`src/rtl/cpu_pkg.sv`:
```
`default_nettype none
// ============================================================================
//  Module   : cpu_pkg
//  Purpose  : Processor-wide constants shared by the control unit, the call
//             stack and the writeback mux. Provides the machine word width,
//             the call-stack depth, the writeback-select codes and the
//             encoding of the stack operation formed from {push, pop}.
//  Ports    : none (package)
//  Revision : 1.0 - initial release
// ============================================================================
package cpu_pkg;

   localparam int WORD_W      = 16;
   localparam int STACK_DEPTH = 16;

   // Writeback-select codes for the destination-data mux
   localparam logic [1:0] WB_ALU   = 2'b00;
   localparam logic [1:0] WB_MEM   = 2'b01;
   localparam logic [1:0] WB_STACK = 2'b10;

   // Stack operation, encoded directly as {push, pop}
   typedef enum logic [1:0] {
      OP_HOLD = 2'b00,
      OP_POP  = 2'b01,
      OP_PUSH = 2'b10,
      OP_REPL = 2'b11
   } stack_op_e;

endpackage : cpu_pkg
`default_nettype wire

```
`src/rtl/stack_regfile.sv`:
```
`default_nettype none
// ============================================================================
//  Module   : stack_regfile
//  Purpose  : DEPTH x WIDTH storage array for the call stack. One synchronous
//             write port and one asynchronous read port. The array is not
//             reset: its contents are only meaningful below the live count.
//  Ports    : clk      - system clock
//             i_we     - write enable
//             i_waddr  - write address
//             i_wdata  - write data
//             i_raddr  - read address
//             o_rdata  - read data (combinational from i_raddr)
//  Revision : 1.0 - initial release
// ============================================================================
module stack_regfile
   import cpu_pkg::*;
#(
   parameter int WIDTH = WORD_W,
   parameter int DEPTH = STACK_DEPTH,
   parameter int AW    = $clog2(DEPTH)
) (
   input  logic             clk,
   input  logic             i_we,
   input  logic [AW-1:0]    i_waddr,
   input  logic [WIDTH-1:0] i_wdata,
   input  logic [AW-1:0]    i_raddr,
   output logic [WIDTH-1:0] o_rdata
);

   logic [WIDTH-1:0] r_mem [DEPTH];

   always_ff @(posedge clk) begin
      if (i_we) begin
         r_mem[i_waddr] <= i_wdata;
      end
   end

   assign o_rdata = r_mem[i_raddr];

endmodule : stack_regfile
`default_nettype wire

```
`src/rtl/call_stack_unit.sv`:
```
`default_nettype none
// ============================================================================
//  Module   : call_stack_unit
//  Purpose  : Hardware LIFO for CALL/RET return addresses and PUSH/POP
//             operands. The registered top-of-stack feeds the writeback mux
//             (select WB_STACK) one cycle after the strobe.
//  Ports    : clk          - system clock, rising edge
//             rst_n        - asynchronous active-low reset
//             i_push       - push strobe
//             i_pop        - pop strobe (push+pop replaces the top entry)
//             i_push_data  - value to push
//             i_clr_err    - clears the sticky overflow/underflow flags
//             o_stack_out  - registered top of stack, 0 when empty
//             o_count      - number of valid entries (0..DEPTH)
//             o_empty      - count == 0
//             o_full       - count == DEPTH
//             o_overflow   - sticky: push attempted while full
//             o_underflow  - sticky: pop attempted while empty
//  Revision : 1.0 - initial release
// ============================================================================
module call_stack_unit
   import cpu_pkg::*;
#(
   parameter int WIDTH = WORD_W,
   parameter int DEPTH = STACK_DEPTH,
   parameter int PTR_W = $clog2(DEPTH) + 1
) (
   input  logic             clk,
   input  logic             rst_n,
   input  logic             i_push,
   input  logic             i_pop,
   input  logic [WIDTH-1:0] i_push_data,
   input  logic             i_clr_err,
   output logic [WIDTH-1:0] o_stack_out,
   output logic [PTR_W-1:0] o_count,
   output logic             o_empty,
   output logic             o_full,
   output logic             o_overflow,
   output logic             o_underflow
);

   localparam int AW = PTR_W - 1;

   logic [PTR_W-1:0] r_count;
   logic [WIDTH-1:0] r_stack_out;
   logic             r_overflow;
   logic             r_underflow;

   stack_op_e        w_op;
   logic             w_empty;
   logic             w_full;
   logic [PTR_W-1:0] w_next_count;
   logic [WIDTH-1:0] w_next_out;
   logic             w_we;
   logic [AW-1:0]    w_waddr;
   logic [AW-1:0]    w_raddr;
   logic [WIDTH-1:0] w_rdata;
   logic             w_ov_set;
   logic             w_un_set;

   assign w_op    = stack_op_e'({i_push, i_pop});
   assign w_empty = (r_count == '0);
   assign w_full  = (r_count == PTR_W'(DEPTH));

   // Entry just below the current top: becomes the new top on a pop.
   // Wraps harmlessly when count < 2; that case drives 0 instead.
   assign w_raddr = r_count[AW-1:0] - AW'(2);

   stack_regfile #(
      .WIDTH (WIDTH),
      .DEPTH (DEPTH),
      .AW    (AW)
   ) u_regfile (
      .clk     (clk),
      .i_we    (w_we),
      .i_waddr (w_waddr),
      .i_wdata (i_push_data),
      .i_raddr (w_raddr),
      .o_rdata (w_rdata)
   );

   always_comb begin
      w_next_count = r_count;
      w_next_out   = r_stack_out;
      w_we         = 1'b0;
      w_waddr      = r_count[AW-1:0];
      w_ov_set     = 1'b0;
      w_un_set     = 1'b0;
      case (w_op)
         OP_PUSH: begin
            if (w_full) begin
               w_ov_set = 1'b1;
            end else begin
               w_we         = 1'b1;
               w_next_count = r_count + PTR_W'(1);
               w_next_out   = i_push_data;
            end
         end
         OP_POP: begin
            if (w_empty) begin
               w_un_set = 1'b1;
            end else begin
               w_next_count = r_count - PTR_W'(1);
               w_next_out   = (r_count >= PTR_W'(2)) ? w_rdata : '0;
            end
         end
         OP_REPL: begin
            // Replace the top in place; on an empty stack it degrades to a
            // plain push into entry 0 and flags the missing pop.
            w_we       = 1'b1;
            w_next_out = i_push_data;
            if (w_empty) begin
               w_un_set     = 1'b1;
               w_next_count = PTR_W'(1);
            end else begin
               w_waddr = r_count[AW-1:0] - AW'(1);
            end
         end
         default: ;
      endcase
   end

   always_ff @(posedge clk or negedge rst_n) begin
      if (!rst_n) begin
         r_count     <= '0;
         r_stack_out <= '0;
         r_overflow  <= 1'b0;
         r_underflow <= 1'b0;
      end else begin
         r_count     <= w_next_count;
         r_stack_out <= w_next_out;
         // A new error on the same edge as the clear wins
         r_overflow  <= (r_overflow  & ~i_clr_err) | w_ov_set;
         r_underflow <= (r_underflow & ~i_clr_err) | w_un_set;
      end
   end

   assign o_stack_out = r_stack_out;
   assign o_count     = r_count;
   assign o_empty     = w_empty;
   assign o_full      = w_full;
   assign o_overflow  = r_overflow;
   assign o_underflow = r_underflow;

endmodule : call_stack_unit
`default_nettype wire

```
`config.mk`:
```
export PLATFORM = asap7
export DESIGN_NAME = call_stack_unit
export DESIGN_NICKNAME = d
export VERILOG_FILES = /design/src/rtl/cpu_pkg.sv /design/src/rtl/stack_regfile.sv /design/src/rtl/call_stack_unit.sv
export SDC_FILE = /design/constraint.sdc
export NUM_CORES = 1
export LEC_CHECK = 0
export BUFFER_PORTS_ARGS = -buffer_cell BUFx4_ASAP7_75t_R
export CAP_MARGIN = 20
export CORE_MARGIN = 1.5
export CORE_UTILIZATION = 30
export CORNER = TC
export CTS_CLUSTER_SIZE = 24
export DETAILED_ROUTE_END_ITERATION = 8
export GPL_ROUTABILITY_DRIVEN = 0
export GPL_TIMING_DRIVEN = 0
export RECOVER_POWER = 25
export SLEW_MARGIN = 20
export SYNTH_ARGS = -nofsm -noshare
export SYNTH_HDL_FRONTEND = slang
export SYNTH_SLANG_ARGS = --single-unit
```
`constraint.sdc`:
```
# times in ps, capacitances in fF
create_clock -name clk -period 379 [get_ports clk]
set_clock_uncertainty 5 [all_clocks]
set_input_delay 0 -clock clk [delete_from_list [all_inputs] [get_ports clk]]
set_output_delay 0 -clock clk [all_outputs]
set_load 0.5 [all_outputs]
```
Word-level counts from Yosys, hierarchy flattened
Memories as Yosys holds them, arrays and structs flattened.
Cells that the tools add are included.
{"block": "op_classes", "n_lt_le_gt_ge": 1, "bitwise": 5, "n_mux": 18, "reduce_logical": 5, "n_addsub": 4, "n_eq_ne": 7}
{"op": "16-bit two-way mux", "count": 3}
{"op": "16-bit case mux with 3 select lines", "count": 1}
{"op": "5-bit two-way mux", "count": 3}
{"op": "5-bit case mux with 3 select lines", "count": 1}
{"op": "4-bit two-way mux", "count": 2}
{"op": "1-bit two-way mux", "count": 7}
{"op": "2-bit != test (second input constant)", "count": 3}
{"op": "5-bit by 1-bit adder with 5-bit output (second input constant)", "count": 1}
{"op": "5-bit equality test (second input constant)", "count": 1}
{"op": "5-bit by 2-bit >= comparator with 1-bit output (second input constant)", "count": 1}
{"op": "5-bit zero test", "count": 1}
{"op": "5-bit by 1-bit subtractor with 5-bit output (second input constant)", "count": 1}
{"op": "2-bit equality test (second input constant)", "count": 2}
{"op": "4-bit AND reduction", "count": 1}
{"op": "4-bit by 1-bit subtractor with 4-bit output (second input constant)", "count": 1}
{"op": "4-bit by 2-bit subtractor with 4-bit output (second input constant)", "count": 1}
{"op": "3-bit AND reduction", "count": 1}
{"op": "3-bit nonzero test", "count": 1}
{"op": "1-bit bitwise AND", "count": 2}
{"op": "2-bit by 1-bit equality test with 1-bit output (second input constant)", "count": 1}
{"op": "1-bit bitwise OR", "count": 2}
{"op": "1-bit case mux with 2 select lines", "count": 1}
{"op": "2-bit OR reduction", "count": 1}
{"op": "1-bit NOT", "count": 1}
{"block": "totals", "mem_count": 1, "output_inout_bits": 25, "register_bits": 23, "inputBits": 21, "elab_cells": 45, "ramBits": 256}
{"name": "u_regfile.r_mem", "words": 16, "word_bits": 16, "rd": 1, "rd_clocked_by_memory_dff": 0, "wr": 1, "line": "stack_regfile.sv:30", "text": "logic [WIDTH-1:0] r_mem [DEPTH];"}

Logic depth before layout (Yosys ltp)
Gate-level depths: netlist (run 1).
{"block": "depth", "ltp_word": 5, "ltp_mapped": 10}

By module
Synthesis (run 1) repeated with hierarchy kept, for this count alone.
{"block": "hier_totals", "hier_cells": 1510, "area_unflattened_um2": 198.157}
{"mod": "stack_regfile", "seq_area_each_um2": 74.650, "cells_each": 1350, "area_each_um2": 175.514, "instances": 1}
{"mod": "call_stack_unit", "seq_area_each_um2": 8.719, "cells_each": 160, "area_each_um2": 22.643, "instances": 1}

Worst setup path before layout (run 1)
No wires, ideal clock.
{"block": "synth_path", "path_type": "flip-flop to flip-flop", "startpoint": "reg r_count[1], in the netlist o_count[1]", "endpoint": "mem u_regfile.r_mem[11][9] in the netlist's numbering", "arrival_time_ps": 314.8, "stages_incl_launch_ff": 10, "slack_ps": 41.3, "period_less_slack_ps": 337.7, "setup_ps": 18.0, "required_time_ps": 356.0, "cell_sequence": "DFFASRHQNx1 BUFx6f BUFx12f BUFx6f OR3x1 AOI21x1 NAND2x2 BUFx3 NAND2x1 OA21x2"}
{"block": "synth_via", "elab_chain_cells": 5, "elab_cells_between_ends": 9, "classes_between": "1 x add/sub; 1 x eq/ne; 6 x mux; 1 x reduce/logical"}
{"item": "from (decl)", "line": "call_stack_unit.sv:44", "text": "logic [PTR_W-1:0] r_count;"}
{"item": "from (signal assigned)", "line": "call_stack_unit.sv:130", "text": "r_count <= w_next_count;"}
{"item": "5-bit equality test", "line": "call_stack_unit.sv:63", "text": "assign w_full = (r_count == PTR_W'(DEPTH));"}
{"item": "1-bit two-way mux", "line": "call_stack_unit.sv:91", "text": "if (w_full) begin"}
{"item": "1-bit case mux with 2 select lines", "line": "call_stack_unit.sv:89", "text": "case (w_op)"}
{"item": "1-bit two-way mux", "line": "stack_regfile.sv:33", "text": "if (i_we) begin"}
{"item": "1-bit two-way mux (not written as such)", "line": "stack_regfile.sv:34", "text": "r_mem[i_waddr] <= i_wdata;"}
{"item": "to (decl)", "line": "stack_regfile.sv:30"}
Parallel ways exist; a longest one is shown, timed or not.

Worst setup path after layout (run 1)
{"block": "layout_path", "startpoint": "reg r_count[0], in the netlist o_count[0]", "endpoint": "reg r_stack_out[2], in the netlist o_stack_out[2]"}
{"block": "layout_via", "elab_chain_cells": 5, "elab_cells_between_ends": 11, "classes_between": "1 x add/sub; 1 x order compare; 3 x eq/ne; 3 x mux; 2 x reduce/logical; 1 x memory"}
{"item": "4-bit by 2-bit subtractor with 4-bit output", "line": "call_stack_unit.sv:67", "text": "assign w_raddr = r_count[AW-1:0] - AW'(2);"}
{"item": "memory read 16 x 16 bit"}
{"item": "16-bit two-way mux", "line": "call_stack_unit.sv:104", "text": "w_next_out = (r_count >= PTR_W'(2)) ? w_rdata : '0;"}
{"item": "16-bit two-way mux", "line": "call_stack_unit.sv:100", "text": "if (w_empty) begin"}
{"item": "16-bit case mux with 3 select lines", "line": "call_stack_unit.sv:89"}
{"item": "to (signal assigned)", "line": "call_stack_unit.sv:131", "text": "r_stack_out <= w_next_out;"}
{"item": "to (decl)", "line": "call_stack_unit.sv:45", "text": "logic [WIDTH-1:0] r_stack_out;"}
Parallel ways exist; a longest one is shown, timed or not. The select of a mux whose other input is x is not followed.
A chain may end at the register's enable or synchronous reset.

==> results of run 1 <==
-- cell families after synthesis --
| group | synth area share [%] |
|---|---|
| AOI/OAI and AO/OA | 26.5 |
| xor gates and xnor gates | 0.244 |
| adders and majority gates | 0.104 |
| buffers and inverters | 8.36 |
| other | 0.0222 |
| and+or+nand+nor | 22.4 |
| DFF | 42.3 |
-- registers in the layout (all words and copies together), names as in the netlist --
register         count
o_count              5
o_overflow           1
o_stack_out         16
o_underflow          1
u_regfile.r_mem    256
-- power breakdown --
| group | internal, mW | switching (mW) | total [mW] |
|---|---|---|---|
| clock | 0.313 | 0.318 | 0.631 |
| sequential | 1.65 | 0.275 | 1.93 |
| combinational | 1.21 | 1.19 | 2.40 |
-- metal layers --
layer  vias up  wire length [um]  global-route usage [%]
M7           -                19                   0.149
M6           4                 4                       0
M5           6               230                    2.22
M4         134               811                    2.59
M3        1227              3100                    18.7
M2        8780              2380                    21.2
M1        5458                 -                       -
-- per-stage QoR --
stage	total power, mW	hold WS [ps]
3_5_place_dp	4.26	7.26
4_1_cts	4.90	0.181
5_1_grt	5.07	0.891
6_report	4.96	1.56
3_3_place_gp	4.25	6.92
2_1_floorplan	3.81	-26.2
-- repair_timing --
action | 4_1_cts | 5_1_grt
cloned | 0 | 0
pin swaps | 1 | 0
endpoints found under the hold margin | 268 | 0
setup buffers | 5 | 2
setup endpoints to repair | 92 | 45
resized for setup | 9 | 24
hold buffers | 65 | 0
-- cells in the final DEF (no fill, tap or decap), types with 53 or more instances in the layout --
cell / synthesis / final
DFFHQNx1: 256 / 256
AO21x1: 238 / 238
NAND2x1: 181 / 179
BUFx2: 87 / 141
NOR2x1: 126 / 125
INVx1: 114 / 113
OA21x2: 113 / 113
OA211x2: 92 / 92
AND3x1: 53 / 53
-- layout make-up --
class	instances	area, um2	area share, %
clock buffer	23	5.63	2.54
clock inverter	4	0.365	0.165
inverter	116	5.12	2.31
timing repair buffer	115	9.72	4.40
buffer	132	11.8	5.32
tie	23	1.01	0.455
sequential	279	83.4	37.7
tap	236	6.88	3.11
multi-input combinational	1002	97.4	44.0
-- worst register-to-register path, stage delays in order (launching register included) --
cell and delay (ps):
DFFASRHQNx1 71, BUFx4f 35, BUFx3 34, BUFx3 48, BUFx3 41, OA211x2 40, OR3x1 29, OA211x2 37
OA22x2 30
-- how the worst max path moves through the flow --
stage | startpoint | to | slack (ps) | cells after the start
after detailed placement | o_count[1]$_DFFE_PN0P_ | o_stack_out[10]$_DFFE_PN0P_ | -28 | 9
after global routing | o_count[0]$_DFFE_PN0P_ | o_stack_out[7]$_DFFE_PN0P_ | -2 | 8
after floorplan | o_count[1]$_DFFE_PN0P_ | u_regfile.r_mem[11][9]$_DFFE_PP_ | 41 | 9
after global placement | o_count[1]$_DFFE_PN0P_ | o_stack_out[10]$_DFFE_PN0P_ | -28 | 9
final | o_count[0]$_DFFE_PN0P_ | o_stack_out[2]$_DFFE_PN0P_ | -0.9 | 8
after CTS | o_count[1]$_DFFE_PN0P_ | o_stack_out[10]$_DFFE_PN0P_ | 1 | 9
==> flow_summary.yaml, run 1 <==
status:
  status: "finished, violations left"
  violations: "negative setup slack"
setup_path:
  cp_slowest_cell: "DFFASRHQNx1"
  rr_worst_depth: 8
  rr_startpoint: "o_count[0]$_DFFE_PN0P_"
  path_cells: "BUFx4f, BUFx3, BUFx3, BUFx3, OA211x2, OR3x1, OA211x2, OA22x2"
  critPathMaxFanout: 10
  worst_setup_path_end_kind: "register"
  critPathKind: "reg2reg"
  crit_required_ps: 450
  crit_family: "buffers and inverters"
  crit_buf_inv: 4
  cp_slowest_stage_delay_ps: 71
  reg2reg_slack_ps: -0.9
  r2r_end: "o_stack_out[2]$_DFFE_PN0P_"
  crit_path_start_kind: "register"
  path_common_cell: "BUFx3"
  arrival_ps: 451
cells_and_area:
  post-route-util_pct: 34.1
  fin_nets: 1708
  drive_gt1_share_pct: 33.9
  fillers: 3051
  design_area_um2: 221
  diodes: 0
  stdcell_count: 1930
  synthToLayoutAreaGrowth_pct: 12.3
yosys:
  synthFlopType: "DFFHQNx1"
  synth.distinct_cells: 45
  yosysTopAreaCell: "DFFHQNx1"
  avgSynthCellArea_um2: 0.129
  yosysMostFrequentCell: "DFFHQNx1"
  synthCells: 1531
  ys_ff_latch: 279
  synth_area_leaders: "DFFHQNx1, AO21x1, NAND2x1"
  yosysWarnings: 1
  synth_area_um2: 197
  async_reset_ff_share_pct: 8.24
  synth_top_area_share_pct: 37.9
  ys_seq_area_share_pct: 42.3
  synthTopCellsByCount: "DFFHQNx1, AO21x1, NAND2x1"
sta:
  finalSetupViolCount: 1
  hold_viol_final: 0
  drv_slew: 0
  maxClockFrequency_ghz: 2.63
  slew_headroom_pct: 68.9
  layout_worst_path_cycle_share_pct: 100
  worstMarginPinSlew_ps: 99.7
  rsz0062_at_grt: "true"
  setup_ws_ps: -0.881
  fin_tns_setup_ps: -0.881
  min_period_ps: 380
min_path:
  min_path_type: "in2reg"
  min_path_cells: 4
  min_to: "u_regfile.r_mem[1][12]$_DFFE_PP_"
  min-delay-start: "i_push_data[12]"
placed_design:
  dpl.hpwl_mm: 4.42
  dp.cells: 1832
  pre_cts_slack_ps: -27.8
  dpl-instance-area_um2: 209
  port_buffers: 43
pwr:
  cellLeakagePower_nw: 183
  power.density_nw_per_um2: 22400
  irDropWorstVdd_v: 0.00563
floorplan:
  die_height_um: 28.6
  initial_core_util_pct: 30.3
  ios: 46
  core_um2: 650
  dieArea_um2: 819
  rows: 94
  dieWidth_um: 28.6
route:
  drtAntennaViolNets: 0
  postRouteWirelength_mm: 6.54
  wl_per_cell_um: 3.39
  first_pass_iters: 4
  drt-initial-drc-count: 345
  route.detailed.drc: 0
  vias_per_cell: 8.09
  via_count: 15600
clock_tree:
  h-tree-depth: 1
  cts.sinks: 279
  cts-root-buf: "BUFx8"
  clk_pin_slew_ps: 20
  clock_latency_ps: 89
  cts_tree: "done"
  cts_buffers: 17
  clockBufferDepth: 3
run:
  drv_cap: 0
grt:
  grt_max_degree: 24
  grt_pass1_vias: 13300
  grtUsageTotal_pct: 9.22
  grt_pass1_wl_mm: 8.98
  overflow: 0
Power figures use the tool's default switching activity.
==> inputs of run 2 (changes only) <==
--- a/config.mk
+++ b/config.mk
@@ -8,7 +8,7 @@
 export BUFFER_PORTS_ARGS = -buffer_cell BUFx4_ASAP7_75t_R
 export CAP_MARGIN = 20
 export CORE_MARGIN = 1.5
-export CORE_UTILIZATION = 30
+export CORE_UTILIZATION = 44
 export CORNER = TC
 export CTS_CLUSTER_SIZE = 24
 export DETAILED_ROUTE_END_ITERATION = 8
==> run 2 against run 1 <==
The flow still finishes with violations (negative setup slack). Wire length down 2.0%. Clock power up 14%. Worst hold slack better by 4.5 ps. Critical path type unchanged. Largest power group unchanged.
==> flow_summary.yaml, run 2 (synthesis gave the netlist of run 1 again) <==
floorplan:
  ios: 46
  core_um2: 439
  dieWidth_um: 24.2
  die_height_um: 24.2
  initial_core_util_pct: 44.9
  rows: 77
  dieArea_um2: 583
route:
  via_count: 15700
  drt-initial-drc-count: 374
  drtAntennaViolNets: 0
  postRouteWirelength_mm: 6.41
  first_pass_iters: 4
  wl_per_cell_um: 3.38
  vias_per_cell: 8.29
  route.detailed.drc: 0
clock_tree:
  cts.sinks: 279
  clockBufferDepth: 3
  clk_pin_slew_ps: 16
  h-tree-depth: 2
  cts_buffers: 36
  clock_latency_ps: 100
  cts_tree: "done"
  cts-root-buf: "BUFx4"
placed_design:
  port_buffers: 43
  dpl-instance-area_um2: 207
  pre_cts_slack_ps: -31.8
  dpl.hpwl_mm: 4.33
sta:
  rsz0062_at_grt: "false"
  maxClockFrequency_ghz: 2.64
  worstMarginPinSlew_ps: 102
  drv_slew: 0
  setup_ws_ps: -0.110
  whs_ps: 6.10
  min_period_ps: 379
  hold_viol_final: 0
  layout_worst_path_cycle_share_pct: 100
  finalSetupViolCount: 1
  slew_headroom_pct: 68.1
  fin_tns_setup_ps: -0.110
grt:
  grt_util_m4_pct: 3.76
  grt_max_degree: 24
  m3_usage_pct: 26.4
  overflow: 0
  grt_pass1_vias: 13100
  use_m2_pct: 30.0
  grt_pass1_wl_mm: 8.84
  grtUsageTotal_pct: 12.8
  busiest_layer: "M2"
cells_and_area:
  final_common_cell: "DFFHQNx1"
  fin_nets: 1741
  synthToLayoutAreaGrowth_pct: 12.8
  largest_reg_flops: 256
  final_cell_mix: "DFFHQNx1, AO21x1, NAND2x1"
  multi_input_area_um2: 97.3
  seq_area_um2: 83.4
  fillers: 2429
  post-route-util_pct: 50.6
  drive_gt1_share_pct: 35.7
  top_register: "u_regfile.r_mem"
  design_area_um2: 222
  diodes: 0
setup_path:
  reg2reg_slack_ps: -0.1
  worst_setup_path_end_kind: "register"
  critPathMaxFanout: 10
  critPathKind: "reg2reg"
  crit_required_ps: 452
  path_common_cell: "BUFx6f"
  path_cells: "BUFx6f, BUFx2, BUFx6f, BUFx3, OAI22x1, AO21x1, AND3x1, OA22x2"
  cp_slowest_stage_delay_ps: 70
  cp_slowest_cell: "DFFASRHQNx1"
  crit_path_start_kind: "register"
  arrival_ps: 453
run:
  drv_cap: 0
min_path:
  min_path_type: "in2reg"
pwr:
  cellLeakagePower_nw: 185
  irDropWorstVdd_v: 0.00558
  power.density_nw_per_um2: 22700
status:
  status: "finished, violations left"
  violations: "negative setup slack"
-- run 2: cell count changes in the layout (fill, tap and decap cells not counted), moves of 5 or more --
| cell | before | now |
|---|---|---|
| BUFx2 | 141 | 177 |
| BUFx8 | 3 | 32 |
| BUFx16f | 14 | 0 |
| BUFx3 | 46 | 34 |
| BUFx4f | 8 | 16 |
| BUFx4 | 43 | 48 |
-- run 2: routing by layer --
metal	wire length, um	vias up	share of wire [%]
M4	745	120	12
M5	136	2	2.1
M6	3	0	0.047
M1	-	5540	-
M3	3120	1166	49
M7	0	-	0
M2	2400	8905	38
-- run 2: layout make-up --
cell class,instances,area share [%]
Timing Repair Buffer,129,4.85
Multi-Input combinational cell,1002,43.8
Clock buffer,61,3.80
Tap cell,154,2.02
Tie cell,23,0.453
Buffer,132,5.19
Clock inverter,1,0.0328
Sequential cell,279,37.5
Inverter,116,2.30
-- run 2: worst paths after layout --
kind                                                 start                              end  depth (start not counted)
setup / recovery                    o_count[2]$_DFFE_PN0P_      o_stack_out[13]$_DFFE_PN0P_                          8
hold / removal                              i_push_data[7]  u_regfile.r_mem[2][7]$_DFFE_PP_                          5
setup reg to reg                    o_count[2]$_DFFE_PN0P_      o_stack_out[13]$_DFFE_PN0P_                          8
hold reg to reg            u_regfile.r_mem[6][4]$_DFFE_PP_  u_regfile.r_mem[6][4]$_DFFE_PP_                          2
max in group asynchronous                            rst_n           o_count[2]$_DFFE_PN0P_                          7
min in group asynchronous                            rst_n      o_stack_out[10]$_DFFE_PN0P_                          7
-- run 2: power breakdown --
group / switching (mW) / total, mW / internal, mW
Clock: 0.320 / 0.721 / 0.401
Sequential: 0.275 / 1.93 / 1.65
Combinational: 1.19 / 2.38 / 1.20
-- run 2: critical path, delay by kind of cell (launching register included) --
kind / cells / cell delay (ps)
buffers and inverters: 4 / 139
DFF: 1 / 70
AOI/OAI and AO/OA: 3 / 90
and+or+nand+nor: 1 / 35
-- run 2: timing repair --
item,CTS,global route
setup buffers,3,1
hold buffers,81,1
gates resized for setup,11,13
endpoints found under the hold margin,302,2
setup endpoints to repair,61,70
pin swaps,0,2
-- run 2: metrics by stage --
stage,cells,total power [mW]
after floorplan,1553,3.81
after global placement,1750,4.24
after detailed placement,1750,4.25
after CTS,1896,4.99
after global routing,1897,5.16
final,1897,5.03
==> inputs of run 3 (changes only) <==
--- a/config.mk
+++ b/config.mk
@@ -7,15 +7,14 @@
 export LEC_CHECK = 0
 export BUFFER_PORTS_ARGS = -buffer_cell BUFx4_ASAP7_75t_R
 export CAP_MARGIN = 20
-export CORE_MARGIN = 1.5
+export CORE_MARGIN = 3
 export CORE_UTILIZATION = 44
 export CORNER = TC
 export CTS_CLUSTER_SIZE = 24
 export DETAILED_ROUTE_END_ITERATION = 8
 export GPL_ROUTABILITY_DRIVEN = 0
 export GPL_TIMING_DRIVEN = 0
-export RECOVER_POWER = 25
-export SLEW_MARGIN = 20
+export SLEW_MARGIN = 40
 export SYNTH_ARGS = -nofsm -noshare
 export SYNTH_HDL_FRONTEND = slang
 export SYNTH_SLANG_ARGS = --single-unit
==> run 3 against run 2 <==
Wire length is 2.0% higher. Core utilization hardly changed. Sequential cell count stayed put. The run now ends clean. Global-route usage is 2.6 points lower. Clock power is 2.9% lower. Sequential power hardly changed. First-iteration DRC count is 25% lower. Clock-buffer cell count is 2 lower. Die area is 26% higher. Critical path depth stayed put. Fmax hardly changed. Critical path type unchanged.
==> flow_summary.yaml, run 3 (synthesis gave the netlist of run 1 again) <==
placed_design:
  port_buffers: 43
  dpl.hpwl_mm: 4.43
  dpl-instance-area_um2: 207
route:
  vias_per_cell: 8.31
  drtAntennaViolNets: 0
  drt-initial-drc-count: 281
  postRouteWirelength_mm: 6.54
  route.detailed.drc: 0
  via_count: 15800
  wl_per_cell_um: 3.44
  first_pass_iters: 6
floorplan:
  dieArea_um2: 737
  die_height_um: 27.2
  rows: 77
  initial_core_util_pct: 44.9
  core_um2: 439
  ios: 46
  dieWidth_um: 27.2
setup_path:
  cp_slowest_stage_delay_ps: 77
  critPathKind: "reg2reg"
  crit_path_start_kind: "register"
  crit_required_ps: 452
  arrival_ps: 452
  path_common_cell: "BUFx3"
  path_cells: "BUFx6f, BUFx3, BUFx4f, BUFx3, OAI22x1, AO21x1, AND3x1, OA22x2"
  worst_setup_path_end_kind: "register"
  critPathMaxFanout: 10
  cp_slowest_cell: "DFFASRHQNx1"
cells_and_area:
  top_register: "u_regfile.r_mem"
  fin_nets: 1748
  diodes: 0
  final_cell_mix: "DFFHQNx1, AO21x1, NAND2x1"
  final_common_cell: "DFFHQNx1"
  drive_gt1_share_pct: 35.8
  design_area_um2: 222
  largest_reg_flops: 256
  synthToLayoutAreaGrowth_pct: 12.9
pwr:
  irDropWorstVdd_v: 0.00874
  p_total_mw: 5.03
  power.density_nw_per_um2: 22600
  cellLeakagePower_nw: 186
grt:
  grt_pass1_vias: 13300
  grtUsageTotal_pct: 10.3
  overflow: 0
  grt_max_degree: 24
  grt_pass1_wl_mm: 8.96
sta:
  min_period_ps: 379
  layout_worst_path_cycle_share_pct: 100
  maxClockFrequency_ghz: 2.64
  hold_viol_final: 0
  finalSetupViolCount: 0
  whs_ps: 5.31
  rsz0062_at_grt: "true"
  slew_headroom_pct: 68.3
  drv_slew: 0
  worstMarginPinSlew_ps: 101
run:
  drv_cap: 0
clock_tree:
  clockBufferDepth: 3
  cts_buffers: 37
  cts_tree: "done"
  clock_latency_ps: 100
  cts.sinks: 279
  h-tree-depth: 2
  cts-root-buf: "BUFx4"
  clk_pin_slew_ps: 16
status:
  status: "finished, final reports clean"
min_path:
  min_path_type: "in2reg"
## run 3: cell types whose count changed in the layout (fill, tap and decap cells not counted), sizes merged
cell  previous run  this run
BUF            322       326
## run 3: timing repair
action,in CTS,in global routing
endpoints found under the hold margin,302,1
hold buffers,86,1
setup endpoints to repair,80,81
pin swaps,0,2
gates resized for setup,11,15
setup buffers,3,3
## run 3: cell type report
type                            count  area [um2]
Multi-Input combinational cell   1002        97.2
Sequential cell                   279        83.4
Tap cell                          154        4.49
Fill cell                        2373         217
Buffer                            131        11.6
Clock buffer                       59        7.96
Clock inverter                      1       0.117
Inverter                          116        5.12
Tie cell                           23        1.01
Timing Repair Buffer              136        11.4
## run 3: worst paths after layout
check	end	start	cells past startpoint	slack, ps
max	o_stack_out[13]$_DFFE_PN0P_	o_count[2]$_DFFE_PN0P_	8	0.005
min	u_regfile.r_mem[1][10]$_DFFE_PP_	i_push_data[10]	5	5
max reg2reg	o_stack_out[13]$_DFFE_PN0P_	o_count[2]$_DFFE_PN0P_	8	0.005
min reg2reg	u_regfile.r_mem[14][5]$_DFFE_PP_	u_regfile.r_mem[14][5]$_DFFE_PP_	2	60
max in group asynchronous	o_stack_out[3]$_DFFE_PN0P_	rst_n	7	326
min in group asynchronous	o_stack_out[7]$_DFFE_PN0P_	rst_n	7	11
## run 3: critical path: cells and delay by family, from the launching register on
family | cells | cell delay, ps
and+or+nand+nor | 1 | 33
AOI/OAI and AO/OA | 3 | 91
DFF | 1 | 77
buffers and inverters | 4 | 134
## run 3: power by group
| part | total, mW | internal (mW) | leakage [nW] | switching (mW) |
|---|---|---|---|---|
| clock | 0.700 | 0.379 | 10.3 | 0.321 |
| sequential | 1.93 | 1.65 | 62.5 | 0.276 |
| combinational | 2.40 | 1.21 | 113 | 1.19 |
## run 3: metrics by stage
| step | setup WS (ps) | util (%) | setup TNS, ps | instances |
|---|---|---|---|---|
| 2_1_floorplan | 41.3 | - | 0 | 1553 |
| 3_3_place_gp | -25.3 | 47.1 | -189 | 1750 |
| 3_5_place_dp | -24.3 | 47.1 | -149 | 1750 |
| 4_1_cts | 2.04 | 50.5 | 0 | 1899 |
| 5_1_grt | -4.30 | 50.6 | -41.2 | 1901 |
| 6_report | 0.00488 | 50.6 | 0 | 1901 |
## run 3: layer usage
layer  up-vias  wire length [um]  track usage, %
M1        5552                 -               -
M7           -                17           0.190
M6           4                 0               0
M3        1260              3080            20.5
M4         143               826            3.28
M2        8825              2400            23.1
M5           4               212            2.74
